**config.mk**
```make
export PLATFORM = asap7
export DESIGN_NAME = dice_roll_sequencer
export DESIGN_NICKNAME = d
export VERILOG_FILES = /design/src/rtl/dice_pkg.sv /design/src/rtl/dice_roll_sequencer_vsync_tick.sv /design/src/rtl/dice_roll_sequencer.sv
export SDC_FILE = /design/constraint.sdc
export NUM_CORES = 1
export LEC_CHECK = 0
export BUFFER_PORTS_ARGS = -buffer_cell BUFx3_ASAP7_75t_R
export CORE_MARGIN = 1.5
export CORE_UTILIZATION = 30
export CORNER = WC
export CTS_CLUSTER_DIAMETER = 25
export DETAILED_ROUTE_END_ITERATION = 7
export PLACE_DENSITY_LB_ADDON = 0.3
export SYNTH_ARGS = -nofsm -noshare
export SYNTH_HDL_FRONTEND = slang
export SYNTH_SLANG_ARGS = --single-unit
```
**constraint.sdc**
```tcl
# times in ps, capacitances in fF
create_clock -name pclk -period 393 [get_ports pclk]
set_clock_uncertainty 15 [all_clocks]
set_input_delay 58.95 -clock pclk [delete_from_list [all_inputs] [get_ports pclk]]
set_output_delay 58.95 -clock pclk [all_outputs]
set_load 1 [all_outputs]
```
**src/rtl/dice_pkg.sv**
```systemverilog
// Shared types and helpers for the dice readout blocks.
// Contents:
//   seq_state_t    - sequencer state encoding
//   DICE_NONE      - "no dice visible" pip value
//   DICE_MAX       - highest legal pip value
//   sanitise_pips  - maps illegal reader codes (7) to DICE_NONE
package dice_pkg;

    typedef enum logic [2:0] {
        IDLE,
        WAIT_MOTION,
        SETTLE,
        DONE,
        ERROR
    } seq_state_t;

    localparam logic [2:0] DICE_NONE = 3'd0;
    localparam logic [2:0] DICE_MAX  = 3'd6;

    // The reader can emit 7 on a corrupted frame; treat it as "nothing seen".
    function automatic logic [2:0] sanitise_pips(input logic [2:0] pips);
        return (pips > DICE_MAX) ? DICE_NONE : pips;
    endfunction

endpackage

```
**src/rtl/dice_roll_sequencer_vsync_tick.sv**
```systemverilog
// Frame tick generator: one-pclk pulse on each falling edge of vsync.
// Ports:
//   pclk       in  pixel clock
//   reset      in  synchronous, active-high
//   vsync      in  frame sync level, synchronous to pclk
//   frame_tick out high for one cycle after vsync goes 1 -> 0
module vsync_tick (
    input  logic pclk,
    input  logic reset,
    input  logic vsync,
    output logic frame_tick
);

    // Resets low so a vsync held high out of reset gives no tick until it falls.
    logic vsync_q;

    always_ff @(posedge pclk) begin
        if (reset) begin
            vsync_q <= 1'b0;
        end else begin
            vsync_q <= vsync;
        end
    end

    assign frame_tick = vsync_q & ~vsync;

endmodule

```
**src/rtl/dice_roll_sequencer.sv**
```systemverilog
// Dice roll sequencer: arms on start, waits for visible motion, then accepts
// a pip value once it has been identical and non-zero for STABLE_FRAMES
// consecutive frames. The result is offered with a valid/ack handshake; if
// no result settles within TIMEOUT_FRAMES frames an error is raised instead.
// Ports:
//   pclk          in  pixel clock
//   reset         in  synchronous, active-high
//   vsync         in  frame sync level
//   dice_value    in  [2:0] reader output (0 none, 1..6 pips, 7 treated as 0)
//   start         in  request a roll readout (only honoured in IDLE)
//   ack           in  consumer acknowledge of result or error
//   busy          out high whenever not IDLE
//   result        out [2:0] last accepted pip value
//   result_valid  out high in DONE
//   timeout_err   out high in ERROR
//   frames_waited out [7:0] frame ticks since arm, saturating at 255
module dice_roll_sequencer
    import dice_pkg::*;
#(
    parameter int STABLE_FRAMES  = 8,
    parameter int TIMEOUT_FRAMES = 240,
    parameter int REQUIRE_MOTION = 1
) (
    input  logic       pclk,
    input  logic       reset,
    input  logic       vsync,
    input  logic [2:0] dice_value,
    input  logic       start,
    input  logic       ack,
    output logic       busy,
    output logic [2:0] result,
    output logic       result_valid,
    output logic       timeout_err,
    output logic [7:0] frames_waited
);

    localparam logic [3:0] STABLE_C  = 4'(STABLE_FRAMES);
    localparam logic [7:0] TIMEOUT_C = 8'(TIMEOUT_FRAMES);

    logic       frame_tick;
    logic [2:0] sample;

    seq_state_t state_q, state_d;
    logic [2:0] arm_val_q, arm_val_d;
    logic [2:0] last_val_q, last_val_d;
    logic [3:0] stable_cnt_q, stable_cnt_d;
    logic [7:0] frames_q, frames_d;
    logic [7:0] frames_inc;
    logic [2:0] result_q, result_d;
    logic       busy_q, valid_q, err_q;

    vsync_tick u_vsync_tick (
        .pclk       (pclk),
        .reset      (reset),
        .vsync      (vsync),
        .frame_tick (frame_tick)
    );

    assign sample     = sanitise_pips(dice_value);
    assign frames_inc = (frames_q == 8'hFF) ? frames_q : frames_q + 8'd1;

    always_comb begin
        state_d      = state_q;
        arm_val_d    = arm_val_q;
        last_val_d   = last_val_q;
        stable_cnt_d = stable_cnt_q;
        frames_d     = frames_q;
        result_d     = result_q;

        case (state_q)
            IDLE: begin
                if (start) begin
                    arm_val_d    = sample;
                    last_val_d   = DICE_NONE;
                    stable_cnt_d = 4'd0;
                    frames_d     = 8'd0;
                    state_d      = (REQUIRE_MOTION != 0) ? WAIT_MOTION : SETTLE;
                end
            end
            WAIT_MOTION: begin
                if (frame_tick) begin
                    frames_d = frames_inc;
                    // The motion frame itself seeds the stability run.
                    if (sample != arm_val_q || sample == DICE_NONE) begin
                        state_d      = SETTLE;
                        last_val_d   = sample;
                        stable_cnt_d = (sample != DICE_NONE) ? 4'd1 : 4'd0;
                    end
                    if (frames_inc == TIMEOUT_C) begin
                        state_d = ERROR;
                    end
                end
            end
            SETTLE: begin
                if (frame_tick) begin
                    frames_d = frames_inc;
                    if (sample == DICE_NONE) begin
                        stable_cnt_d = 4'd0;
                    end else if (sample == last_val_q) begin
                        stable_cnt_d = stable_cnt_q + 4'd1;
                    end else begin
                        last_val_d   = sample;
                        stable_cnt_d = 4'd1;
                    end
                    // Settling takes priority over a coincident timeout.
                    if (stable_cnt_d == STABLE_C) begin
                        result_d = sample;
                        state_d  = DONE;
                    end else if (frames_inc == TIMEOUT_C) begin
                        state_d = ERROR;
                    end
                end
            end
            DONE, ERROR: begin
                if (ack) begin
                    state_d = IDLE;
                end
            end
            default: state_d = IDLE;
        endcase
    end

    always_ff @(posedge pclk) begin
        if (reset) begin
            state_q      <= IDLE;
            arm_val_q    <= DICE_NONE;
            last_val_q   <= DICE_NONE;
            stable_cnt_q <= 4'd0;
            frames_q     <= 8'd0;
            result_q     <= DICE_NONE;
            busy_q       <= 1'b0;
            valid_q      <= 1'b0;
            err_q        <= 1'b0;
        end else begin
            state_q      <= state_d;
            arm_val_q    <= arm_val_d;
            last_val_q   <= last_val_d;
            stable_cnt_q <= stable_cnt_d;
            frames_q     <= frames_d;
            result_q     <= result_d;
            // Status flags are registered from the next state so they line up with it.
            busy_q       <= (state_d != IDLE);
            valid_q      <= (state_d == DONE);
            err_q        <= (state_d == ERROR);
        end
    end

    assign busy          = busy_q;
    assign result        = result_q;
    assign result_valid  = valid_q;
    assign timeout_err   = err_q;
    assign frames_waited = frames_q;

endmodule

```
Word level (Yosys, flattened, before mapping) --
Cells that the tools add are included.
Operators by class: add/subtract/negate cells 2, $lt $le $gt $ge 1, equal/unequal tests 18, mux-type cells 31, bitwise operators 2, reductions and logical operators 14
Operators with widths (number):
- 3-bit 2-to-1 mux | 15
- 4-bit 2-to-1 mux | 8
- 8-bit 2-to-1 mux | 3
- 8-bit equality test, second input constant | 2
- 8-bit one-hot mux with 2 select lines | 1
- 2-bit inequality test, second input constant | 6
- 3-bit one-hot mux with 4 select lines | 1
- 4-bit one-hot mux with 3 select lines | 1
- 3-bit by 2-bit equality test with 1-bit output, second input constant | 3
- 3-bit one-hot mux with 3 select lines | 1
- 3-bit nonzero test | 3
- 8-bit by 1-bit adder with 8-bit output, second input constant | 1
- 7-bit AND reduction | 1
- 3-bit equality test, second input constant | 2
- 3-bit zero test | 2
- 3-bit AND reduction | 2
- 5-bit AND reduction | 1
- 4-bit by 1-bit adder with 4-bit output, second input constant | 1
- 4-bit equality test, second input constant | 1
- 2-bit OR reduction | 2
- 3-bit by 1-bit equality test with 1-bit output, second input constant | 1
- 3-bit equality test | 1
- 3-bit greater-than comparator, second input constant | 1
- 3-bit inequality test | 1
- other kinds (7) | 7
Word-level totals: register bits 28, input port bits 8, output and inout bits 14, logic and storage cells 78

Depth between registers and ports, before layout --
Gate-level depths: netlist (run 1).
depth after elaboration 12, mapped depth 8, gate-level depth less buffers 6

Hierarchy --
A second synthesis (run 1) with hierarchy kept.
Second synthesis, totals: cell total of the unflattened synthesis 240, area, all modules 27.892 µm²
Modules (own cells, without submodules):
- dice_roll_sequencer | times used 1, cells each 236, area an instance 27.308 µm², seq. area each 7.582 µm²
- vsync_tick | times used 1, cells each 4, area an instance 0.583 µm², seq. area each 0.292 µm²

Least setup slack after synthesis (run 1) --
Ideal clock, no wire load.
path kind reg2reg, start reg state_q[1], end reg stable_cnt_q[0], arrival 400.3 ps, required time 350.4 ps, slack -49.9 ps, stages on the path, launching flop included 8, path through DFFHQNx1 > XOR2x2 > AND3x1 > OR2x2 > BUFx2 > AO21x1 > OA211x2 > BUFx2
Between the ends: word-level cells in the longest chain between the ends 3, elaborated cells between the ends (all ways) 10
Ends and longest elaborated chain:
- start: declaration | line dice_roll_sequencer.sv:43 | seq_state_t state_q, state_d;
- start signal: assignment | line dice_roll_sequencer.sv:135 | state_q <= state_d;
- 3-bit by 1-bit equality test with 1-bit output, or another cell as far along | line dice_roll_sequencer.sv:70 | case (state_q)
- 2-bit inequality test (no line) / 3-bit nonzero test (equally long branches)
- 5-bit AND reduction (no line)
- end signal: assignment | line dice_roll_sequencer.sv:138 | stable_cnt_q <= stable_cnt_d;
- end: declaration | line dice_roll_sequencer.sv:46 | logic [3:0] stable_cnt_q, stable_cnt_d;
Several ways; a longest one is shown, not always the timed one. A chain may end at the register's enable or synchronous reset.

Worst setup path in the final report (run 1) --
start reg frames_q[2] (netlist: frames_waited[2]), end reg busy_q (netlist: busy)
Between the ends: word-level cells in the longest chain between the ends 8, elaborated cells between the ends (all ways) 11
Ends and longest elaborated chain:
- start: declaration | line dice_roll_sequencer.sv:47 | logic [7:0] frames_q, frames_d;
- start signal: assignment | line dice_roll_sequencer.sv:139 | frames_q <= frames_d;
- 8-bit by 1-bit adder with 8-bit output / 8-bit equality test (equally long branches) | line dice_roll_sequencer.sv:60 | assign frames_inc = (frames_q == 8'hFF) ? frames_q : frames_q + 8'd1;
- 8-bit 2-to-1 mux * | line dice_roll_sequencer.sv:60
- 8-bit equality test * | line dice_roll_sequencer.sv:89, dice_roll_sequencer.sv:109
- 3-bit 2-to-1 mux | line dice_roll_sequencer.sv:109 | end else if (frames_inc == TIMEOUT_C) begin
- 3-bit 2-to-1 mux | line dice_roll_sequencer.sv:106 | if (stable_cnt_d == STABLE_C) begin
- 3-bit 2-to-1 mux | line dice_roll_sequencer.sv:95 | if (frame_tick) begin
- 3-bit one-hot mux with 4 select lines * | line dice_roll_sequencer.sv:70
- 3-bit nonzero test * | line dice_roll_sequencer.sv:142 | busy_q <= (state_d != IDLE);
- end signal: assignment | line dice_roll_sequencer.sv:142
- end: declaration | line dice_roll_sequencer.sv:50 | logic busy_q, valid_q, err_q;
Every way passes the cells marked *; elsewhere a longest branch is shown, timed or not.

==> impl_metrics.py, run 1 <==
metrics = {
    "run_status": {
        "status": "finished, violations left",
        "violations": "negative setup slack",
    },
    "floorplan": {
        "core_um2": 81.79,
        "die_h_um": 12.20,
        "rows": 33,
        "design.die.area_um2": 148.9,
        "die_w_um": 12.20,
        "initial_core_util_pct": 31.05,
        "ios": 22,
    },
    "setup_path": {
        "setup.worst_path.end_class": "register",
        "crit_cells": 6,
        "r2r_end": "busy",
        "startpoint_type": "register",
        "crit_family": "simple AND/OR/NAND/NOR gates",
        "reg2regPathDepth": 6,
        "reg2reg_from": "frames_waited[2]",
        "path_buf_inv": 0,
        "worstPathArrival_ps": 460,
        "rrSetupSlack_ps": -17,
        "worstPathCellList": "OR4x1 > OR5x1 > NOR2x1 > OA211x2 > OA21x2 > OR4x2",
        "cp_slowest_cell": "DFFHQNx1",
        "cp.required_ps": 444,
        "cpPeakStageDelay_ps": 97,
        "crit_path_max_fanout": 3,
        "crit_type": "reg2reg",
    },
    "route": {
        "vias": 1992,
        "firstDrtPassIters": 2,
        "wl_m2_um": 226,
        "first_iter_violations": 30,
        "m4_length_um": 29,
        "post_drt_wl_per_cell_um": 1.517,
        "wl_um": 502,
        "drc": 0,
        "viasPerCell": 6.018,
        "dr_wl_m3_um": 230,
        "antenna_left": 0,
    },
    "synth": {
        "ys.flop_type": "DFFHQNx1",
        "synth_cells": 216,
        "synth_top_area_share_pct": 31.00,
        "synth_cell_types": 31,
        "synth-seq-cells": 27,
        "yosysMostFrequentCell": "INVx1",
        "ys_seq_area_share_pct": 31.00,
        "synth_nets": 224,
        "synth_warnings": 1,
        "syn_area_per_cell_um2": 0.1176,
        "netlist_area_um2": 25.40,
        "synth_common_cells": "29 x INVx1, 27 x DFFHQNx1, 15 x AO21x1",
        "synth_top_area_cell": "DFFHQNx1",
        "synth_area_leaders": "DFFHQNx1 31%, AO21x1 5.2%, INVx1 5.0%",
        "async_flop_share_pct": 0,
    },
    "place": {
        "io_buffer_count": 21,
        "dp_hpwl_um": 409.2,
        "dpl-instance-area_um2": 30.97,
        "place_congestion": 0.5332,
    },
    "grt": {
        "use_m3_pct": 8.164,
        "grt_use_m2_pct": 10.16,
        "grt-busiest-layer": "M2",
        "grt_max_degree": 15,
        "gr-usage-m4_pct": 1.037,
        "grt_pass1_vias": 1873,
        "grt-ovfl-total": 0,
        "grt_use_total_pct": 4.255,
        "grt_pass1_wl_um": 856,
    },
    "power_and_ir_drop": {
        "p_leak_uw": 0.4271,
        "power_uw": 130.9,
        "powerDensity_nw_per_um2": 4159,
        "peakVddDrop_uv": 1048,
    },
    "finish": {
        "fin_util_pct": 38.48,
        "final_area_um2": 31.48,
        "diodes": 0,
        "drive_above_1_share_pct": 42.26,
        "areaGrowthSynthToFinish_pct": 23.94,
        "n_fill_cell": 434,
        "nNetsFinal": 274,
    },
    "sta": {
        "grt_setup_unrepaired": "true",
        "post-route-period-util_pct": 104.2,
        "min_period_ps": 409.6,
        "slew_violations": 0,
        "max-slew-margin-rel_pct": 61.39,
        "finalSetupViolCount": 10,
        "worst_pin_slew_ps": 123.6,
        "hold_viol": 0,
        "max_freq_mhz": 2442,
        "fin_ws_ps": -16.57,
    },
    "clock_tree": {
        "clkTransAtPathRegs_ps": 72,
        "clk_latency_ps": 76,
        "htree_levels": 1,
        "cts.sinks": 27,
        "cts_root_buf": "BUFx2",
        "cts_tree": "done",
        "clk_path_buf_depth": 2,
        "cts_made_buffers": 3,
    },
    "min_path": {
        "whs_path_depth": 3,
        "hold_path_class": "in2reg",
        "hold_start": "vsync",
        "hold_end": "u_vsync_tick.vsync_q",
    },
    "run": {
        "maxCapViolCount": 0,
    },
}
## state kept, by name, summed over array words and instances, names as in the netlist
register              cells
frames_waited             8
stable_cnt_q              4
arm_val_q                 3
last_val_q                3
result                    3
state_q                   2
busy                      1
result_valid              1
timeout_err               1
u_vsync_tick.vsync_q      1
## per-stage QoR
stage | cells | hold slack, ps | TNS [ps] | worst slack (ps)
floorplan | 216 | 54.91 | -229.1 | -33.67
global placement | 325 | 62.54 | -119.4 | -19.39
detailed placement | 325 | 63.04 | -159.8 | -25.14
CTS | 331 | 10.44 | -90.40 | -16.14
global route | 331 | 8.291 | -230.3 | -25.62
finish | 331 | 13.74 | -50.47 | -16.57
## logic make-up (layout without fill, tap and decap cells)
logic type	after synthesis	after routing	share of synthesized area [%]
and+or+nand+nor	87	87	32.55
AOI/OAI and AO/OA	50	50	21.47
buffers and inverters	44	93	9.874
DFF	27	27	31.00
xor gates and xnor gates	8	8	5.109
## what timing repair did
action                                  CTS  global route
pin swaps                                 2            13
gates resized for setup                   2             2
cloned                                    0             0
setup buffers                             1             0
endpoints found under the setup margin   14            17
hold buffers                              1             0
endpoints found under the hold margin     1             0
## placed cells by master (no fill, tap or decap), drive strengths merged, types with 5 or more instances in the layout
cell type,instances
OR4,12
AND3,8
NAND2,10
NOR2,14
OR2,7
AND2,12
OAI21,10
XNOR2,5
BUF,63
DFFHQN,27
OR3,11
OA211,9
OA21,6
INV,30
AND4,8
AO21,15
## layer usage
| layer | share of wire (%) | vias to the layer above |
|---|---|---|
| M7 | 0 | - |
| M6 | 0 | 0 |
| M5 | 3.2 | 0 |
| M4 | 5.8 | 13 |
| M3 | 46 | 74 |
| M2 | 45 | 1068 |
| M1 | - | 837 |
## tightest hold or removal path, delay by kind of cell
kind	cells	cell delay, ps
buffers and inverters	2	49
AND/OR/NAND/NOR	1	29
## final cells by class
class	instances	area, um^2	share of cell area [%]
Multi-Input combinational cell	145	15.40	48.91
Inverter	30	1.341	4.261
Timing Repair Buffer	59	4.651	14.78
Clock buffer	4	0.2916	0.9264
Sequential cell	27	7.873	25.01
Tap cell	66	1.925	6.114
## worst max-delay path by stage
stage                           from   endpoint  slack [ps]
detailed placement     last_val_q[0]  result[1]         -25
global placement       last_val_q[0]  result[0]         -19
CTS                 frames_waited[2]       busy         -16
global route        frames_waited[2]       busy         -26
finish              frames_waited[2]       busy         -17
floorplan              last_val_q[0]  result[2]         -34
## report_power, final
group / total (uW) / internal, uW / switching [uW] / leakage (uW)
logic: 34.9 / 17.0 / 17.5 / 0.353
clock network: 27.1 / 8.12 / 18.9 / 0.00377
registers: 69.0 / 67.1 / 1.81 / 0.0700
total: 131 / 92.3 / 38.3 / 0.427
Note: power is estimated with default switching activity, not from simulation.
==> run 2: changes to the inputs <==
--- a/config.mk
+++ b/config.mk
@@ -12,6 +12,7 @@
 export CTS_CLUSTER_DIAMETER = 25
 export DETAILED_ROUTE_END_ITERATION = 7
 export PLACE_DENSITY_LB_ADDON = 0.3
+export REMOVE_ABC_BUFFERS = 1
 export SYNTH_ARGS = -nofsm -noshare
 export SYNTH_HDL_FRONTEND = slang
 export SYNTH_SLANG_ARGS = --single-unit
==> run 2 against run 1 <==
The run still ends with negative setup slack unresolved. Count of clock-buffer cells in the layout did not move. Total power rose by 15%. Clock power rose by 70%. Die area did not move. Non-clock buffer count rose by 6. Cell count rose by 1.8%. Core utilization rose by 0.84 points. Via count rose by 1.3%. Sequential share of layout area fell by 0.53 points. Critical endpoint is now stable_cnt_q[0]. Largest cell class unchanged. Largest power group unchanged.
==> impl_metrics.py, run 2 (synthesis results as in run 1) <==
metrics = {
    "clock_tree": {
        "clk_latency_ps": 79,
        "htree_levels": 1,
        "cts.sinks": 27,
        "cts_tree": "done",
        "cts_root_buf": "BUFx2",
        "clk_path_buf_depth": 2,
        "cts_made_buffers": 3,
        "clkTransAtPathRegs_ps": 72,
    },
    "sta": {
        "max_freq_mhz": 2404,
        "min_period_ps": 416.0,
        "post-route-period-util_pct": 105.9,
        "worst_pin_slew_ps": 167.5,
        "grt_setup_unrepaired": "true",
        "setup_tns_ps": -143.3,
        "fin_ws_ps": -23.00,
        "slew_violations": 0,
        "finalSetupViolCount": 13,
        "max-slew-margin-rel_pct": 47.65,
        "hold_viol": 0,
    },
    "floorplan": {
        "core_um2": 81.79,
        "design.die.area_um2": 148.9,
        "initial_core_util_pct": 31.05,
        "die_w_um": 12.20,
        "die_h_um": 12.20,
        "ios": 22,
        "rows": 33,
    },
    "power_and_ir_drop": {
        "p_int_uw": 111.0,
        "peakVddDrop_uv": 2227,
        "power_uw": 151.1,
        "p_sw_uw": 39.67,
        "netSwitchingFraction_pct": 26.26,
        "p_leak_uw": 0.4406,
        "p_clk_share_pct": 30.6,
        "powerDensity_nw_per_um2": 4697,
        "pwr-share-comb_pct": 23.8,
        "seq_power_share_pct": 45.6,
    },
    "grt": {
        "grt_pass1_wl_um": 844,
        "grt_use_total_pct": 4.264,
        "grt_max_degree": 17,
        "grt_pass1_vias": 1904,
        "grt-ovfl-total": 0,
    },
    "place": {
        "dp_hpwl_um": 413.8,
        "dp_slack_ps": -16.88,
        "dpl-instance-area_um2": 30.72,
        "place_congestion": 0.5458,
        "dp_cells": 326,
        "io_buffer_count": 21,
    },
    "setup_path": {
        "crit_type": "reg2reg",
        "setup.worst_path.end_class": "register",
        "cp.required_ps": 461,
        "crit_path_max_fanout": 4,
        "worstPathArrival_ps": 484,
        "startpoint_type": "register",
        "cp_slowest_cell": "DFFHQNx1",
        "cpPeakStageDelay_ps": 113,
        "worstPathCellList": "XNOR2x1 > OR3x1 > BUFx2 > BUFx2 > AOI21x1 > OA211x2 > NOR3x1 > OA211x2",
    },
    "route": {
        "wl_m2_um": 207,
        "dr_wl_m3_um": 251,
        "antenna_left": 0,
        "drc": 0,
        "m4_length_um": 31,
        "firstDrtPassIters": 2,
        "viasPerCell": 5.985,
        "post_drt_wl_per_cell_um": 1.504,
        "first_iter_violations": 43,
        "vias": 2017,
        "wl_um": 507,
    },
    "run_status": {
        "status": "finished, violations left",
        "violations": "negative setup slack",
    },
    "finish": {
        "final_common_cell": "BUFx2",
        "drive_above_1_share_pct": 43.91,
        "areaGrowthSynthToFinish_pct": 26.64,
        "nNetsFinal": 280,
        "largest_reg_flops": 8,
        "diodes": 0,
        "layout_common_cells": "42 x BUFx2, 27 x INVx1, 27 x DFFHQNx1",
        "instances_no_fill": 337,
        "final_area_um2": 32.16,
        "n_fill_cell": 443,
    },
    "min_path": {
        "hold_path_class": "in2reg",
    },
    "run": {
        "maxCapViolCount": 0,
    },
}
[run 2: cell types whose count changed in the layout (fill, tap and decap cells not counted), sizes merged]
| cell | before | now |
|---|---|---|
| BUF | 63 | 69 |
[run 2: through the flow]
stage	hold WS [ps]	utilization [%]
floorplan	38.80	-
global placement	61.19	37.56
detailed placement	63.97	37.56
CTS	9.684	38.91
global route	3.827	39.32
finish	11.49	39.32
[run 2: final cells by class]
class,instances,area (um^2),share of cell area [%]
timing repair buffer,65,5.118,15.91
sequential,27,7.873,24.48
multi-input combinational,145,15.24,47.37
inverter,30,1.356,4.216
clock buffer,4,0.6561,2.040
tap,66,1.925,5.984
[run 2: final timing paths]
check                    endpoint  cells past startpoint       startpoint  slack (ps)
min          u_vsync_tick.vsync_q                      3            vsync          11
min reg2reg       stable_cnt_q[3]                      1  stable_cnt_q[3]          62
max reg2reg       stable_cnt_q[0]                      8    last_val_q[0]         -23
max               stable_cnt_q[0]                      8    last_val_q[0]         -23
[run 2: worst max-delay path, delay by kind of cell, from the launching register on]
kind / cells / cell delay, ps
buffers and inverters: 2 / 63
AO/OA/AOI/OAI: 3 / 111
flip-flops: 1 / 113
XOR/XNOR: 1 / 41
AND/OR/NAND/NOR: 2 / 78
[run 2: power groups by stage]
stage	registers (uW)	clock network [uW]	logic, uW
after floorplan	72.1	0	22.4
after global placement	71.7	0	33.6
after detailed placement	71.6	0	33.6
after CTS	69.1	47.5	35.2
after global routing	69.3	49.4	37.8
final	69.0	46.2	35.9
[run 2: routing by layer]
layer | track usage, % | vias to the layer above | share of wire (%)
M4 | 0.9840 | 16 | 6.1
M3 | 8.917 | 80 | 50
M1 | - | 848 | -
M7 | 0 | - | 0
M5 | 1.260 | 0 | 3.2
M6 | 0 | 0 | 0
M2 | 9.402 | 1073 | 41
[run 2: what timing repair did]
item,CTS,global route
gates resized for setup,5,5
setup buffers,2,3
hold buffers,2,0
pin swaps,12,16
setup endpoints to repair,17,19
endpoints found under the hold margin,2,0
